==> src/rtl/bf_board_pkg.sv <==
// Shared board-level definitions: button event codes and the switch_event state encoding.
package bf_board_pkg;

   localparam logic [1:0] EV_RELEASE = 2'b00;
   localparam logic [1:0] EV_PRESS   = 2'b01;
   localparam logic [1:0] EV_LONG    = 2'b10;
   localparam logic [1:0] EV_REPEAT  = 2'b11;

   typedef enum logic [1:0] {
      ST_IDLE    = 2'b00,
      ST_PRESSED = 2'b01,
      ST_HELD    = 2'b10
   } sw_state_t;

endpackage

==> src/rtl/switch_event.sv <==
// Turns a debounced switch level into PRESS/LONG/REPEAT/RELEASE events held in a
// one-deep valid/ready register; the FSM keeps running under backpressure.
module switch_event
   import bf_board_pkg::*;
#(
   parameter int unsigned LONG_CYCLES   = 12_000_000,
   parameter int unsigned REPEAT_CYCLES = 3_000_000,
   parameter int unsigned CNT_W         = 24
) (
   input  logic       sys_clock,
   input  logic       sys_reset,
   input  logic       switch_level,
   output logic       event_valid,
   output logic [1:0] event_type,
   input  logic       event_ready,
   output logic       pressed,
   output logic [7:0] press_count,
   output logic       overrun
);

   localparam logic [CNT_W-1:0] LONG_LAST   = CNT_W'(LONG_CYCLES - 1);
   localparam logic [CNT_W-1:0] REPEAT_LAST = CNT_W'(REPEAT_CYCLES - 1);

   sw_state_t        r_state;
   logic [CNT_W-1:0] r_cnt;
   logic             r_event_valid;
   logic [1:0]       r_event_type;
   logic             r_pressed;
   logic [7:0]       r_press_count;
   logic             r_overrun;

   sw_state_t        w_state_nxt;
   logic [CNT_W-1:0] w_cnt_nxt;
   logic             w_gen;
   logic [1:0]       w_type;

   always_comb begin
      w_state_nxt = r_state;
      w_cnt_nxt   = r_cnt;
      w_gen       = 1'b0;
      w_type      = EV_RELEASE;
      unique case (r_state)
         ST_IDLE: begin
            w_cnt_nxt = '0;
            if (switch_level) begin
               w_gen       = 1'b1;
               w_type      = EV_PRESS;
               w_state_nxt = ST_PRESSED;
            end
         end
         ST_PRESSED, ST_HELD: begin
            // Release wins over a timer expiry landing in the same cycle.
            if (!switch_level) begin
               w_gen       = 1'b1;
               w_type      = EV_RELEASE;
               w_cnt_nxt   = '0;
               w_state_nxt = ST_IDLE;
            end else if (r_state == ST_PRESSED && r_cnt == LONG_LAST) begin
               w_gen       = 1'b1;
               w_type      = EV_LONG;
               w_cnt_nxt   = '0;
               w_state_nxt = ST_HELD;
            end else if (r_state == ST_HELD && r_cnt == REPEAT_LAST) begin
               w_gen     = 1'b1;
               w_type    = EV_REPEAT;
               w_cnt_nxt = '0;
            end else begin
               w_cnt_nxt = r_cnt + 1'b1;
            end
         end
         default: begin
            w_state_nxt = ST_IDLE;
            w_cnt_nxt   = '0;
         end
      endcase
   end

   always_ff @(posedge sys_clock) begin
      if (sys_reset) begin
         r_state       <= ST_IDLE;
         r_cnt         <= '0;
         r_event_valid <= 1'b0;
         r_event_type  <= EV_RELEASE;
         r_pressed     <= 1'b0;
         r_press_count <= '0;
         r_overrun     <= 1'b0;
      end else begin
         r_state   <= w_state_nxt;
         r_cnt     <= w_cnt_nxt;
         r_pressed <= switch_level;
         if (w_gen && w_type == EV_PRESS)
            r_press_count <= r_press_count + 8'd1;
         if (w_gen) begin
            if (!r_event_valid || event_ready) begin
               r_event_valid <= 1'b1;
               r_event_type  <= w_type;
            end else begin
               r_overrun <= 1'b1;
            end
         end else if (r_event_valid && event_ready) begin
            r_event_valid <= 1'b0;
         end
      end
   end

   assign event_valid = r_event_valid;
   assign event_type  = r_event_type;
   assign pressed     = r_pressed;
   assign press_count = r_press_count;
   assign overrun     = r_overrun;

endmodule

==> config.mk <==
export PLATFORM = ihp-sg13g2
export DESIGN_NAME = switch_event
export DESIGN_NICKNAME = d
export VERILOG_FILES = /design/src/rtl/bf_board_pkg.sv /design/src/rtl/switch_event.sv
export SDC_FILE = /design/constraint.sdc
export NUM_CORES = 1
export LEC_CHECK = 0
export CAP_MARGIN = 10
export CORE_MARGIN = 25
export CORE_UTILIZATION = 35
export CTS_BUF_LIST = sg13g2_buf_8
export DETAILED_ROUTE_END_ITERATION = 16
export DONT_BUFFER_PORTS = 1
export PLACE_DENSITY_LB_ADDON = 0.12
export SLEW_MARGIN = 20
export SYNTH_ARGS = -nofsm -noshare
export SYNTH_HDL_FRONTEND = slang
export SYNTH_SLANG_ARGS = --single-unit
export TNS_END_PERCENT = 20
==> constraint.sdc <==
create_clock -name sys_clock -period 1.25 [get_ports sys_clock]
set_input_delay 0.0625 -clock sys_clock [delete_from_list [all_inputs] [get_ports sys_clock]]
set_output_delay 0.0625 -clock sys_clock [all_outputs]
set_load 0.01 [all_outputs]
==> flow_summary.yaml, run 1 <==
flow_run:
  drv_cap: 0
placement:
  placed_cells: 274
  placed_cell_area_um2: 4059
  hpwl_um: 4178
  place.gp.congestion: 0.4736
  numPortBuffers: 0
outcome:
  status: "finished, final reports clean"
drt:
  wl_um: 5473
  ant_nets: 0
  drt_iter0_markers: 35
  route.detailed.drc: 0
  wl_per_cell_um: 18.87
  dr_total_vias: 1501
  dr.pass1.iters: 4
  via_per_inst: 5.176
setup_path:
  crit_arrival_ps: 1210
  worst_setup_path_end_kind: "flop"
  startpoint: "r_cnt[15]"
  cp.required_ps: 1300
  worstRegToRegCells: 7
  critical_path_class: "flop to flop"
  path_max_fanout: 5
  timing.rr.start: "r_cnt[15]"
  cp-start-kind: "flop"
  r2r_end: "event_valid"
  r2r_slack_ps: 90
sta:
  fmaxAchievable_ghz: 0.8622
  rsz0062_at_grt: "true"
  min_period_ps: 1160
  slew_violations: 0
  final_hold_viol_count: 0
  clock_skew_ps: 3.227
  period_share_pct: 92.79
  setup_viol: 0
  drv_fanout: 0
  worst_pin_slew_ps: 207.1
  finalSetupTns_ps: 0
  relSlewSlack_pct: 91.74
yosys:
  synth_cell_types: 29
  yosysMostFrequentCell: "nor2_1"
  yosys_most_used_dff: "dfrbpq_1"
  seq_area_frac_synth_pct: 52.60
  synth.avg_cell_area_um2: 16.97
  syn_area_um2: 3632
  yosysTopAreaCellShare_pct: 52.60
  synth_top_area_cell: "dfrbpq_1"
  synth_cells: 214
  ys_seq_elements: 39
  synth.top_cells.by_area: "dfrbpq_1 (53%), nor2_1 (8.2%), xnor2_1 (6.8%)"
  yosysWarnings: 1
  synth_common_cells: "nor2_1 (41), dfrbpq_1 (39), xnor2_1 (17)"
cts:
  cts-root-buf: "buf_8"
  cts.clk_slew.worst_paths_ps: 30
  clk_path_buf_depth: 2
  cts_max_level: 3
  clock-sinks: 39
  tritoncts: "built"
  worstSkewPairLatency_ps: 170
  cts_buffers: 9
die:
  boundaryPins: 17
  nWellTaps: 0
  start_util_pct: 36.49
  die-height_um: 151.9
  core_area_um2: 9954
  die_area_um2: 23070
  die_w_um: 151.9
  num_rows: 26
pwr:
  p_total_mw: 2.655
  p_per_area_nw_per_um2: 601.1
  leakage_nw: 356.6
  peakVddDrop_mv: 6.101
cells_and_area:
  drive_gt1_share_pct: 10.34
  regArea_um2: 1920
  multi_input_area_um2: 1629
  stdcell_area_um2: 4416
  diodes: 0
  nFillCells: 627
  final_cells: 290
  finalNetCount: 295
  final_core_util_pct: 44.37
  areaGrowthSynthToFinish_pct: 21.58
hold_path:
  min_to: "r_state[1]"
  hold_class: "input port to flop"
  min_from: "switch_level"
  worstHoldPathCells: 2
global_routing:
  grt_pass1_wl_um: 9187
  overflow: 0
  grt_max_degree: 12
  antenna_found_initial: 0
  grt_pass1_vias: 1592
  grt_usage_pct: 3.518
==> cell families (layout without fill, tap and decap cells) <==
family | after synthesis | count (layout) | synth area share [%]
XOR/XNOR | 30 | 30 | 11.99
other | 1 | 39 | 0.1998
flip-flops | 39 | 39 | 52.60
buffers and inverters | 18 | 56 | 3.397
AO/OA/AOI/OAI | 14 | 14 | 4.344
AND/OR/NAND/NOR | 112 | 112 | 27.47
==> worst max-delay path by stage <==
stage,end,cells after the start,slack (ps)
6_report,event_valid,7,90
5_1_grt,r_cnt[18],8,-30
4_1_cts,event_valid,7,10
3_5_place_dp,event_valid,7,4
3_3_place_gp,event_valid,7,20
2_1_floorplan,r_cnt[11],8,10
==> timing repair <==
action	CTS	global route
setup buffers	0	3
resized for setup	1	16
pin swaps	0	1
hold endpoints to repair	9	1
setup endpoints to repair	1	28
hold buffers	1	1
gates cloned	0	0
==> registers in the layout, indices dropped and copies added (netlist names) <==
name	count
r_cnt	24
press_count	8
event_type	2
r_state	2
event_valid	1
overrun	1
pressed	1
==> metrics by stage <==
step / hold WS (ps) / setup WS, ps
2_1_floorplan: 177.8 / 12.35
3_3_place_gp: 129.4 / 15.75
3_5_place_dp: 128.9 / 3.608
4_1_cts: 2.234 / 10.99
5_1_grt: 18.31 / -30.27
6_report: 12.72 / 90.15
==> cells in the final DEF (no fill, tap or decap) <==
master and count:
a21o_1 3, a21oi_1 4, a221oi_1 3, a22oi_1 2
and2_1 4, and3_1 1, and4_1 5, buf_1 23
buf_2 7, buf_4 3, buf_8 9, dfrbpq_1 34
dfrbpq_2 5, dlygate4sd3_1 2, inv_1 12, nand2_1 13
nand2b_1 10, nand2b_2 1, nand3_1 9, nand3b_1 2
nand4_1 6, nor2_1 41, nor2b_1 5, nor3_1 7
nor3_2 1, nor4_1 1, nor4_2 4, o21ai_1 2
or2_1 1, or3_1 1, tiehi 39, xnor2_1 17
xor2_1 13
==> area by class of cell <==
type,count,share of cell area (%)
Inverter,11,1.356
Multi-Input combinational cell,156,36.89
Sequential cell,39,43.47
Tie cell,39,6.409
Timing Repair Buffer,35,6.943
Clock inverter,1,0.1233
Clock buffer,9,4.807
==> power by group <==
group	internal [mW]	total, mW	switching, mW
clock	0.530	0.855	0.324
sequential	1.71	1.72	0.00932
combinational	0.0314	0.0784	0.0469
==> worst max-delay path, stage by stage (launching register included) <==
cell      delay, ps
dfrbpq_1        200
or2_1           120
nor4_2          140
and4_1          190
a21oi_1          50
buf_2           110
a221oi_1        130
nand2b_1         90
==> per-layer routing <==
| layer | wire length, um | up-vias | track usage, % |
|---|---|---|---|
| Metal1 | - | 857 | - |
| Metal2 | 2798 | 640 | 7.989 |
| Metal3 | 2644 | 4 | 6.249 |
| Metal4 | 30 | 0 | 0 |
| Metal5 | 0 | - | 0 |
No activity file was read; power rests on OpenSTA's default activity.
==> run 2: changes to the inputs <==
--- a/config.mk
+++ b/config.mk
@@ -11,7 +11,6 @@
 export CTS_BUF_LIST = sg13g2_buf_8
 export DETAILED_ROUTE_END_ITERATION = 16
 export DONT_BUFFER_PORTS = 1
-export PLACE_DENSITY_LB_ADDON = 0.12
 export SLEW_MARGIN = 20
 export SYNTH_ARGS = -nofsm -noshare
 export SYNTH_HDL_FRONTEND = slang
==> flow_summary.yaml, run 2 (synthesized netlist as in run 1, its figures left out) <==
sta:
  finalSetupTns_ps: 0
  final_hold_viol_count: 0
  fmaxAchievable_ghz: 0.8310
  drv_fanout: 0
  setup_viol: 0
  slew_violations: 0
  worst_pin_slew_ps: 203.3
  rsz0062_at_grt: "true"
  min_period_ps: 1203
  clock_skew_ps: 3.732
  relSlewSlack_pct: 91.89
  hold_slack_ps: 12.13
  period_share_pct: 96.27
pwr:
  peakVddDrop_mv: 3.344
  power_frac_comb_pct: 3.0
  seq_power_share_pct: 64.8
  p_switching_uw: 383.3
  internal-power_mw: 2.272
  p_per_area_nw_per_um2: 603.4
  netSwitchingFraction_pct: 14.43
  clkPwrFrac_pct: 32.2
  p_total_mw: 2.656
  leakage_nw: 358.5
cts:
  worstSkewPairLatency_ps: 170
  cts-root-buf: "buf_8"
  clock-sinks: 39
  tritoncts: "built"
  cts_buffers: 9
  cts.clk_slew.worst_paths_ps: 30
  cts_max_level: 3
  clk_path_buf_depth: 2
die:
  die-height_um: 151.9
  die_w_um: 151.9
  boundaryPins: 17
  nWellTaps: 0
  core_area_um2: 9954
  start_util_pct: 36.49
  die_area_um2: 23070
  num_rows: 26
drt:
  ant_nets: 0
  drt_iter0_markers: 60
  wl_um: 5698
  wl_per_cell_um: 19.72
  dr_total_vias: 1530
  via_per_inst: 5.294
  route.detailed.drc: 0
  dr.pass1.iters: 4
cells_and_area:
  final_cells: 289
  nFillCells: 627
  diodes: 0
  largest_reg_flops: 24
  regMostFlops: "r_cnt"
  finalNetCount: 294
  drive_gt1_share_pct: 7.958
  regArea_um2: 1912
  multi_input_area_um2: 1617
  final_core_util_pct: 44.22
  final_cell_mix: "nor2_1 (39), tiehi (39), dfrbpq_1 (38)"
  areaGrowthSynthToFinish_pct: 21.18
setup_path:
  r2r_slack_ps: 50
  path_max_fanout: 4
  worst_setup_path_end_kind: "flop"
  critical_path_class: "flop to flop"
  path_buf_inv: 2
  cp.required_ps: 1300
  max_stage_delay_ps: 190
  cp_top_family: "simple AND/OR/NAND/NOR gates"
  crit_arrival_ps: 1260
  cp_cell_sequence: "nand4_1, buf_2, nor4_2, nand4_1, buf_2, nor3_2, xnor2_1, nor2_1"
  slowest_stage: "dfrbpq_2"
  cp-start-kind: "flop"
placement:
  place.gp.congestion: 0.4819
  hpwl_um: 4426
  placed_cells: 275
  numPortBuffers: 0
global_routing:
  antenna_found_initial: 0
  grt_usage_pct: 3.523
  overflow: 0
  grt_max_degree: 12
  grt_pass1_wl_um: 9352
  grt_pass1_vias: 1564
flow_run:
  drv_cap: 0
outcome:
  status: "finished, final reports clean"
hold_path:
  hold_class: "input port to flop"
## run 2: final timing paths
| check | from | endpoint | cells after the start |
|---|---|---|---|
| setup / recovery | r_cnt[1] | r_cnt[18] | 8 |
| setup reg to reg | r_cnt[1] | r_cnt[18] | 8 |
| hold reg to reg | r_cnt[21] | r_cnt[21] | 2 |
| hold / removal | sys_reset | event_type[0] | 2 |
## run 2: layout make-up
cell class | count | area share (%)
clock buffers | 9 | 4.823
clock inverters | 1 | 0.1237
inverters | 11 | 1.360
multi-input cells | 156 | 36.73
flip-flops and latches | 39 | 43.45
tie cells | 39 | 6.430
repair buffers | 34 | 7.090
## run 2: per-layer routing
metal	routed length, um	GRT usage [%]	vias to the layer above
Metal5	0	0	-
Metal1	-	-	853
Metal3	2554	5.876	21
Metal4	88	0	0
Metal2	3055	8.491	656
## run 2: power groups by stage
stage / clock network (mW) / logic [mW] / registers (mW)
after floorplan: 0 / 0.0569 / 1.74
final: 0.856 / 0.0791 / 1.72
after global placement: 0 / 0.0724 / 1.74
after detailed placement: 0 / 0.0727 / 1.74
after global routing: 0.932 / 0.0895 / 1.72
after CTS: 0.881 / 0.0774 / 1.72
## run 2: through the flow
step	area [um2]	worst slack [ps]
6_report	4402	46.66
3_3_place_gp	4111	60.61
3_5_place_dp	4111	-2.815
2_1_floorplan	3908	12.35
5_1_grt	4402	-68.21
4_1_cts	4355	30.61
## run 2: timing repair
item / in CTS / in global routing
hold endpoints to repair: 9 / 0
hold buffers: 1 / 0
resized for setup: 0 / 8
setup buffers: 1 / 1
pin swaps: 1 / 0
setup endpoints to repair: 1 / 25
==> run 3: changes to the inputs <==
--- a/config.mk
+++ b/config.mk
@@ -7,10 +7,11 @@
 export LEC_CHECK = 0
 export CAP_MARGIN = 10
 export CORE_MARGIN = 25
-export CORE_UTILIZATION = 35
+export CORE_UTILIZATION = 55
 export CTS_BUF_LIST = sg13g2_buf_8
 export DETAILED_ROUTE_END_ITERATION = 16
 export DONT_BUFFER_PORTS = 1
+export PLACE_DENSITY = 0.76
 export SLEW_MARGIN = 20
 export SYNTH_ARGS = -nofsm -noshare
 export SYNTH_HDL_FRONTEND = slang
==> flow_summary.yaml, run 3 (synthesized netlist as in run 1, its figures left out) <==
outcome:
  status: "finished, final reports clean"
cells_and_area:
  largest_reg_flops: 24
  final_core_util_pct: 68.62
  regMostFlops: "r_cnt"
  drive_gt1_share_pct: 10.38
  diodes: 0
  final_common_cell: "nor2_1"
  areaGrowthSynthToFinish_pct: 20.93
  final_cell_mix: "nor2_1 (41), tiehi (39), dfrbpq_1 (33)"
  finalNetCount: 294
  nFillCells: 325
  final_cells: 289
setup_path:
  cp_cell_sequence: "nand2_1, nor4_2, and4_1, a21oi_1, buf_2, a221oi_1, nand2b_1"
  cp-start-kind: "flop"
  max_stage_delay_ps: 230
  r2r_slack_ps: 80
  cp.required_ps: 1300
  crit_arrival_ps: 1220
  worst_setup_path_end_kind: "flop"
  r2r_end: "event_valid"
  timing.rr.start: "r_cnt[14]"
  slowest_stage: "dfrbpq_1"
  worstRegToRegCells: 7
  path_max_fanout: 5
  critical_path_class: "flop to flop"
sta:
  period_share_pct: 93.89
  hold_slack_ps: 12.51
  rsz0062_at_grt: "true"
  finalWorstSetupSlack_ps: 76.35
  min_period_ps: 1174
  final_hold_viol_count: 0
  relSlewSlack_pct: 91.93
  clock_skew_ps: 2.838
  fmaxAchievable_ghz: 0.8520
  worst_pin_slew_ps: 202.2
  setup_viol: 0
  drv_fanout: 0
  slew_violations: 0
drt:
  route.detailed.drc: 0
  via_per_inst: 5.225
  dr.pass1.iters: 4
  wl_um: 5552
  ant_nets: 0
  wl_per_cell_um: 19.21
  dr_total_vias: 1510
  drt_iter0_markers: 116
pwr:
  clkPwrFrac_pct: 31.9
  netSwitchingFraction_pct: 13.95
  seq_power_share_pct: 65.2
  p_total_mw: 2.640
  leakage_nw: 140.0
  peakVddDrop_mv: 3.499
  p_per_area_nw_per_um2: 601.0
  p_switching_uw: 368.2
  internal-power_mw: 2.272
  power_frac_comb_pct: 2.9
die:
  boundaryPins: 17
  die_area_um2: 17230
  die-height_um: 131.3
  num_rows: 21
  nWellTaps: 0
  die_w_um: 131.3
  core_area_um2: 6401
  start_util_pct: 56.75
global_routing:
  use_metal2_pct: 12.71
  overflow: 0
  grt_most_used_layer: "Metal2"
  grt_max_degree: 12
  use_metal3_pct: 7.101
  grt_pass1_wl_um: 9309
  grt_usage_pct: 4.789
  antenna_found_initial: 0
  grt_pass1_vias: 1589
  use_metal4_pct: 0
hold_path:
  min_from: "sys_reset"
  hold_class: "input port to flop"
  min_to: "event_type[0]"
  worstHoldPathCells: 2
cts:
  clk_path_buf_depth: 2
  clock-sinks: 39
  cts-root-buf: "buf_8"
  cts_buffers: 9
  worstSkewPairLatency_ps: 170
  cts_max_level: 3
  tritoncts: "built"
  cts.clk_slew.worst_paths_ps: 30
placement:
  numPortBuffers: 0
  placed_cells: 269
  place.gp.congestion: 0.4997
  hpwl_um: 4124
  dp_slack_ps: -1.663
flow_run:
  drv_cap: 0
## run 3: cell count changes in the layout (fill, tap and decap cells not counted)
cell,previous run,this run
dfrbpq_2,1,6
buf_4,0,2
nor4_2,2,3
nor4_1,3,2
buf_2,4,6
nand2b_2,0,1
nor2_2,2,0
buf_8,12,9
buf_1,26,25
nand2b_1,11,10
dfrbpq_1,38,33
nand2_2,0,1
nand2_1,13,12
nor2_1,39,41
## run 3: how the worst max path moves through the flow
stage                    from  depth (start not counted)     endpoint
global route        r_cnt[21]                          7  event_valid
finish              r_cnt[14]                          7  event_valid
detailed placement   r_cnt[1]                          7    r_cnt[10]
floorplan            r_cnt[0]                          8    r_cnt[11]
CTS                  r_cnt[0]                          8    r_cnt[18]
global placement     r_cnt[9]                          7     r_cnt[8]
## run 3: what timing repair did
item | 4_1_cts | 5_1_grt
pin swaps | 1 | 1
hold buffers | 1 | 0
hold endpoints to repair | 9 | 0
endpoints found under the setup margin | 1 | 27
gates resized for setup | 0 | 17
setup buffers | 0 | 8
## run 3: stage by stage
| step | cell area, um2 | TNS (ps) |
|---|---|---|
| 2_1_floorplan | 3908 | 0 |
| 3_3_place_gp | 4024 | 0 |
| 3_5_place_dp | 4024 | -1.663 |
| 4_1_cts | 4258 | 0 |
| 5_1_grt | 4393 | -43.04 |
| 6_report | 4393 | 0 |
## run 3: critical path, delay by kind of cell (launching register included)
family,cells,cell delay (ps)
compound gates,2,200
buf+inv,1,110
flops,1,230
simple gates,4,510
## run 3: cell type report
type	instances	area, um2	area share [%]
multi-input combinational	156	1629	37.09
tie	39	283.0	6.444
clock inverter	1	5.443	0.1239
sequential	39	1921	43.74
clock buffer	9	212.3	4.833
inverter	11	59.88	1.363
timing repair buffer	34	281.2	6.402
## run 3: metal layers
metal	routed length, um	part of all wire [%]	vias to the layer above
Metal3	2284	41	19
Metal1	-	-	857
Metal2	3151	57	634
Metal4	116	2.1	0
Metal5	0	0	-
## run 3: power groups by stage
stage / Clock [mW] / Sequential (mW) / Combinational (mW)
after floorplan: 0 / 1.74 / 0.0569
after global placement: 0 / 1.74 / 0.0661
after detailed placement: 0 / 1.74 / 0.0669
after CTS: 0.863 / 1.72 / 0.0714
after global routing: 0.913 / 1.72 / 0.0884
final: 0.841 / 1.72 / 0.0771
